`src/rtl/exc_pkg.sv`:
```
// exc_pkg: shared states, cause codes, vectors and PC-select codes for exception_ctrl.
// Defining EXC_DIV0_EN makes divide-by-zero an exception source.
package exc_pkg;
    typedef enum logic [2:0] {IDLE, SAVE, READ, WAIT, LOAD, RET} state_t;
    typedef enum logic [1:0] {C_NONE = 2'b00, C_INV = 2'b01, C_OVF = 2'b10, C_DIV0 = 2'b11} cause_t;
    localparam logic [7:0] VEC_INV  = 8'hFD;
    localparam logic [7:0] VEC_OVF  = 8'hFE;
    localparam logic [7:0] VEC_DIV0 = 8'hFF;
    localparam logic [2:0] SEL_ALU = 3'b000;
    localparam logic [2:0] SEL_MEM = 3'b010;
    localparam logic [2:0] SEL_EPC = 3'b100;
`ifdef EXC_DIV0_EN
    localparam logic DIV0_EN = 1'b1;
`else
    localparam logic DIV0_EN = 1'b0;
`endif
    function automatic logic [7:0] vector(input cause_t c);
        return c == C_INV ? VEC_INV : c == C_OVF ? VEC_OVF : VEC_DIV0;
    endfunction
endpackage

```
`src/rtl/exc_prio_enc.sv`:
```
// exc_prio_enc: fixed-priority encoder of exception sources, inv_op > ovf > div0.
module exc_prio_enc
    import exc_pkg::*;
(
    input  logic   inv_op,
    input  logic   ovf,
    input  logic   div0,
    output logic   valid,
    output cause_t cause
);
    assign valid = inv_op | ovf | div0;
    assign cause = inv_op ? C_INV : ovf ? C_OVF : div0 ? C_DIV0 : C_NONE;
endmodule

```
`src/rtl/exception_ctrl.sv`:
```
// exception_ctrl: Moore FSM that saves EPC, fetches the handler vector and drives the PC mux.
// Divide-by-zero is honoured only when EXC_DIV0_EN is defined.
module exception_ctrl
    import exc_pkg::*;
(
    input  logic        clk,
    input  logic        reset,
    input  logic        exc_check,
    input  logic        inv_op,
    input  logic        ovf,
    input  logic        div0,
    input  logic        eret,
    input  logic [31:0] pc_in,
    input  logic [7:0]  mem_rdata,
    output logic [31:0] mem_addr,
    output logic        mem_rd,
    output logic [31:0] epc,
    output logic [1:0]  cause,
    output logic [2:0]  pc_sel,
    output logic        pc_wr,
    output logic        busy
);
    state_t state, next;
    cause_t cause_q, enc_cause;
    logic   enc_valid;
    logic   unused_ok;

    exc_prio_enc u_enc (
        .inv_op (inv_op),
        .ovf    (ovf),
        .div0   (div0 & DIV0_EN),
        .valid  (enc_valid),
        .cause  (enc_cause)
    );

    // mem_rdata feeds the external PC mux directly; this block only selects it
    assign unused_ok = ^mem_rdata;
    assign cause     = cause_q;

    always_ff @(posedge clk) begin
        if (!reset) begin
            state   <= IDLE;
            epc     <= '0;
            cause_q <= C_NONE;
        end else begin
            state <= next;
            if (state == IDLE && next == SAVE) cause_q <= enc_cause;
            if (state == SAVE) epc <= pc_in - 32'd4;
        end
    end

    always_comb begin
        next     = IDLE;
        mem_rd   = 1'b0;
        mem_addr = '0;
        pc_sel   = SEL_ALU;
        pc_wr    = 1'b0;
        busy     = state != IDLE;
        case (state)
            IDLE: next = exc_check && enc_valid ? SAVE : eret ? RET : IDLE;
            SAVE: next = READ;
            READ, WAIT: begin
                next     = state == READ ? WAIT : LOAD;
                mem_rd   = 1'b1;
                mem_addr = {24'b0, vector(cause_q)};
            end
            LOAD: begin
                pc_sel = SEL_MEM;
                pc_wr  = 1'b1;
            end
            RET: begin
                pc_sel = SEL_EPC;
                pc_wr  = 1'b1;
            end
            default: next = IDLE;
        endcase
    end
endmodule

```
`config.mk`:
```
export PLATFORM = ihp-sg13g2
export DESIGN_NAME = exception_ctrl
export DESIGN_NICKNAME = d
export VERILOG_FILES = /design/src/rtl/exc_pkg.sv /design/src/rtl/exc_prio_enc.sv /design/src/rtl/exception_ctrl.sv
export SDC_FILE = /design/constraint.sdc
export NUM_CORES = 1
export LEC_CHECK = 0
export BUFFER_PORTS_ARGS = -buffer_cell sg13g2_buf_2
export CAP_MARGIN = 5
export CORE_MARGIN = 20
export CORE_UTILIZATION = 30
export CTS_CLUSTER_DIAMETER = 100
export CTS_CLUSTER_SIZE = 5
export DETAILED_ROUTE_END_ITERATION = 12
export SYNTH_ARGS = -nofsm -noshare
export SYNTH_HDL_FRONTEND = slang
export SYNTH_SLANG_ARGS = --single-unit
export TNS_END_PERCENT = 20
```
`constraint.sdc`:
```
create_clock -name clk -period 1.33 [get_ports clk]
set_input_delay 0.266 -clock clk [delete_from_list [all_inputs] [get_ports clk]]
set_output_delay 0.266 -clock clk [all_outputs]
set_load 0.005 [all_outputs]
```
==> impl_metrics.yaml, run 1 <==
synth:
  syn_area_um2: 3930
  synth_area_leader_cell: "dfrbpq_1"
  syn_inst: 268
  ys_seq_elements: 37
  synth_mux_area_frac: 0.00462
  synth_comb_area_leader: "simple AND/OR/NAND/NOR gates"
  synth_cell_type_count: 29
  yosysTopAreaCellShare: 0.461
  ys_warn_count: 1
  synth_ff_type: "dfrbpq_1"
  synth_top_cells_by_area: "dfrbpq_1 46%, o21ai_1 8.3%, buf_1 7.9%"
  yosysSeqAreaShare: 0.461
  synth-compound-area-share: 0.157
  syn-mean-instance-area_um2: 14.7
  synthXorXnorAreaFrac: 0.0665
  synth_simple_gate_area_frac: 0.216
critical_path:
  critPathLaunchType: "flop"
  required_ps: 1400
  cp_max_fo: 8
  crit_arrival_ps: 1260
  end_kind: "flop"
  crit_type: "flop to flop"
grt:
  grt_pass1_wl_mm: 14.6
  grtUsageTotal: 0.0558
  grt_max_degree: 9
  overflow: 0
  grt_pass1_vias: 2181
  antenna_found_initial: 0
clock_network:
  cts_root_buf: "buf_4"
  cts_resized: 0
  clock_latency_ps: 230
  clk_pin_slew_ps: 40
  cts_tree: "done"
  cts_hold_buf: 0
  cts_buffer_depth: 2
  cts_buffers: 9
  cts.sinks: 37
  htree_levels: 3
  cts_setup_buffers: 0
routing:
  post_drt_wl_per_cell_um: 23.3
  vias: 2092
  drt_wl_total_mm: 9.74
  antenna_left: 0
  metal2Wirelength_mm: 5.12
  wl_metal4_um: 117
  drt_pass1_iterations: 4
  drt-initial-drc-count: 73
  vias_per_cell: 4.99
  drc: 0
  wl_metal3_mm: 4.51
floorplanning:
  taps: 0
  die_area_um2: 23800
  core_area_um2: 12500
  start_util: 0.314
  die_y_um: 154
  die_w_um: 154
  rows: 29
  io-pin-count: 119
timing:
  hold_viol_final: 0
  max_freq_ghz: 0.844
  worst_slack_ps: 145
  drv_slew: 0
  drv_fanout: 0
  fin_crit_sh: 0.891
  slew_headroom: 0.915
  finClkSkew_ps: 6.39
  finalSetupViolCount: 0
  timing.hold.ws_ps: 212
  tightest_slew_ps: 213
  grt_setup_unrepaired: "false"
  fin_crit_ps: 1180
power:
  cellLeakagePower_uw: 0.471
  powerDensity_nw_per_um2: 516
  irDropWorstVdd_uv: 5350
  power.total_uw: 2740
cells_and_area:
  drive_gt1_frac: 0.248
  final_common_cell: "buf_2"
  antenna_cells: 0
  fin_util: 0.423
  flow.area_growth_from_synthesis_pct: 34.9
  nets: 465
  final_area_um2: 5300
  final_cell_mix: "89 x buf_2, 37 x dfrbpq_1, 37 x tiehi"
place:
  hpwlAfterDp_mm: 8.30
  place_ws_ps: -86.3
  gp_congestion: 0.580
  numPortBuffers: 84
  dpl_cell_area_um2: 5150
run_status:
  status: "completed"
job:
  maxCapViolCount: 0
min_path:
  hp-class: "input pin to flop"
[layer usage]
metal / part of all wire / GRT usage / up-vias
Metal5: 0 / 0 / -
Metal4: 0.012 / 0 / 0
Metal3: 0.46 / 0.0913 / 30
Metal2: 0.53 / 0.137 / 900
Metal1: - / - / 1162
[stage by stage]
step | TNS, ps | std cells
6_report | 0 | 419
5_1_grt | 0 | 419
4_1_cts | 0 | 419
3_5_place_dp | -437 | 407
3_3_place_gp | -114 | 407
2_1_floorplan | 0 | 328
[cell families (layout without fill, tap and decap cells)]
group                     after synthesis  in the layout
DFF                                    37             37
AOI/OAI and AO/OA                      68             68
buffers and inverters                  50            141
muxes                                   1              1
and+or+nand+nor                        92             92
xor gates and xnor gates               18             18
other                                   2             62
[path summary, 6_finish.rpt]
kind,startpoint,end,slack [ps],depth (start not counted)
worst max register to register,state[1]$_SDFF_PN0_,epc[31]$_SDFFE_PN0P_,150,6
worst min register to register,epc[3]$_SDFFE_PN0P_,epc[3]$_SDFFE_PN0P_,300,2
worst max-delay path,state[1]$_SDFF_PN0_,epc[31]$_SDFFE_PN0P_,150,6
worst min-delay path,pc_in[1],epc[1]$_SDFFE_PN0P_,210,3
[registers in the layout (all words and copies together) (netlist names)]
signal,count
cause,2
epc,32
state,3
[cells in the mapped netlist (all sizes together) (3+ instances only)]
master	number
buf	44
nor4	6
xnor2	7
nand4	3
nand2	14
nand2b	4
nor2	17
and2	4
o21ai	36
xor2	11
nand3	15
nor2b	6
nor3	14
inv	6
dfrbpq	37
a21oi	31
[final cells by class]
class / count / area, µm²
Inverter: 6 / 32.7
Timing Repair Buffer: 123 / 1110
Sequential cell: 37 / 1810
Tie cell: 62 / 450
Clock buffer: 9 / 131
Multi-Input combinational cell: 179 / 1750
Clock inverter: 3 / 16.3
Fill cell: 803 / 7220
[worst max-delay path: stages, from the launching register on]
cell and delay (ps):
dfrbpq_1 240, nor2_1 130, and2_1 230, buf_8 130
buf_1 80, o21ai_1 60, nor4_1 170
[power breakdown]
group / internal, µW / switching (µW)
registers: 1680 / 48.1
logic: 230 / 262
clock network: 255 / 263
(Power assumes the default switching activity.)
==> run 2: changes to the inputs <==
==> constraint.sdc (replaced) <==
create_clock -name clk -period 1.33 [get_ports clk]
set_input_delay 0.0665 -clock clk [delete_from_list [all_inputs] [get_ports clk]]
set_output_delay 0.0665 -clock clk [all_outputs]
set_load 0.005 [all_outputs]
==> impl_metrics.yaml, run 2 (synthesis gave the netlist of run 1 again) <==
run_status:
  status: "completed"
clock_network:
  cts_resized: 0
  clk_pin_slew_ps: 40
  cts.sinks: 37
  cts_buffers: 9
  cts_root_buf: "buf_4"
  htree_levels: 3
  cts_hold_buf: 2
  cts_buffer_depth: 2
  clock_latency_ps: 220
  cts_setup_buffers: 0
  cts_tree: "done"
routing:
  highest_layer: "Metal4"
  antenna_left: 0
  wl_metal3_mm: 4.56
  post_drt_wl_per_cell_um: 24.0
  vias_per_cell: 5.00
  vias: 2018
  drt_wl_total_mm: 9.71
  drc: 0
  drt_pass1_iterations: 4
  wl_metal4_um: 49
  metal2Wirelength_mm: 5.11
  drt-initial-drc-count: 107
critical_path:
  cp_max_fo: 7
  reg2reg_to: "epc[18]$_SDFFE_PN0P_"
  crit_slowest_cell: "dfrbpq_1"
  required_ps: 1430
  crit_type: "flop to flop"
  r2r-start: "state[1]$_SDFF_PN0_"
  crit_path_cell_trace: "nor2_1, and2_1, buf_2, buf_1, and3_1, nor3_1"
  critPathLaunchType: "flop"
  crit_arrival_ps: 1260
  reg2reg_depth: 6
  max_stage_delay_ps: 240
  end_kind: "flop"
  r2r_slack_ps: 170
grt:
  overflow: 0
  grt_pass1_wl_mm: 14.3
  grt_max_degree: 9
  antenna_found_initial: 0
  grt_pass1_vias: 2136
  grtUsageTotal: 0.0554
min_path:
  whs_endpoint: "epc[27]$_SDFFE_PN0P_"
  hp-class: "input pin to flop"
  min_from: "pc_in[27]"
  hold_depth: 3
floorplanning:
  core_area_um2: 12500
  die_w_um: 154
  rows: 29
  io-pin-count: 119
  die_y_um: 154
  taps: 0
  die_area_um2: 23800
  start_util: 0.314
place:
  dpl_cell_area_um2: 4980
  numPortBuffers: 84
  gp_congestion: 0.579
  hpwlAfterDp_mm: 8.15
cells_and_area:
  largest_reg_flops: 32
  nets: 450
  antenna_cells: 0
  final_cell_mix: "90 x buf_2, 37 x dfrbpq_1, 37 x tiehi"
  final_area_um2: 5150
  flow.area_growth_from_synthesis_pct: 31.2
  final_common_cell: "buf_2"
  fillers: 826
  drive_gt1_frac: 0.250
  top_register: "epc"
timing:
  fin_crit_sh: 0.870
  tightest_slew_ps: 272
  grt_setup_unrepaired: "false"
  max_freq_ghz: 0.864
  drv_slew: 0
  finClkSkew_ps: 4.40
  drv_fanout: 0
  slew_headroom: 0.892
  finalSetupViolCount: 0
  fin_crit_ps: 1160
  hold_viol_final: 0
  timing.hold.ws_ps: 30.0
power:
  irDropWorstVdd_uv: 6650
  powerDensity_nw_per_um2: 529
  cellLeakagePower_uw: 0.473
job:
  maxCapViolCount: 0
## run 2: cell types whose count changed in the layout (fill, tap and decap cells not counted), sizes merged
cell and change:
buf -17, dlygate4sd3 +2
## run 2: layer usage
| layer | GRT usage | up-vias |
|---|---|---|
| Metal5 | 0 | - |
| Metal4 | 0 | 0 |
| Metal3 | 0.0938 | 16 |
| Metal2 | 0.132 | 870 |
| Metal1 | - | 1132 |
## run 2: critical path, delay by kind of cell (launching register included)
kind	cells	cell delay, ps
simple gates	4	490
buf+inv	2	290
flops	1	240
## run 2: area by class of cell
type                       instances  area [µm²]  area share
timing repair buffer             108         965       0.187
clock inverter                     3        16.3     0.00317
sequential                        37        1810       0.352
multi-input combinational        179        1750       0.339
tie                               62         450      0.0873
clock buffer                       9         131      0.0253
inverter                           6        32.7     0.00634
## run 2: power by group
| group | switching, µW | internal, µW |
|---|---|---|
| clock | 268 | 255 |
| sequential | 46.5 | 1680 |
| combinational | 261 | 219 |
## run 2: worst max-delay path by stage
stage          slack [ps]                    to  depth (start not counted)                 from
2_1_floorplan         250  epc[30]$_SDFFE_PN0P_                          5             pc_in[3]
3_3_place_gp           50  epc[30]$_SDFFE_PN0P_                          6            pc_in[10]
3_5_place_dp           -9  epc[29]$_SDFFE_PN0P_                          6            pc_in[10]
4_1_cts               160  epc[18]$_SDFFE_PN0P_                          6  state[1]$_SDFF_PN0_
5_1_grt                70  epc[22]$_SDFFE_PN0P_                          6  state[1]$_SDFF_PN0_
6_report              170  epc[18]$_SDFFE_PN0P_                          6  state[1]$_SDFF_PN0_
## run 2: metrics by stage
stage	std cells	setup slack, ps	power [µW]	utilization	TNS (ps)
6_report	404	173	2730	0.412	0
5_1_grt	404	68.2	2870	0.412	0
3_3_place_gp	390	48.6	2210	0.397	0
2_1_floorplan	328	247	1980	-	0
3_5_place_dp	390	-9.01	2230	0.397	-12.5
4_1_cts	404	159	2760	0.412	0
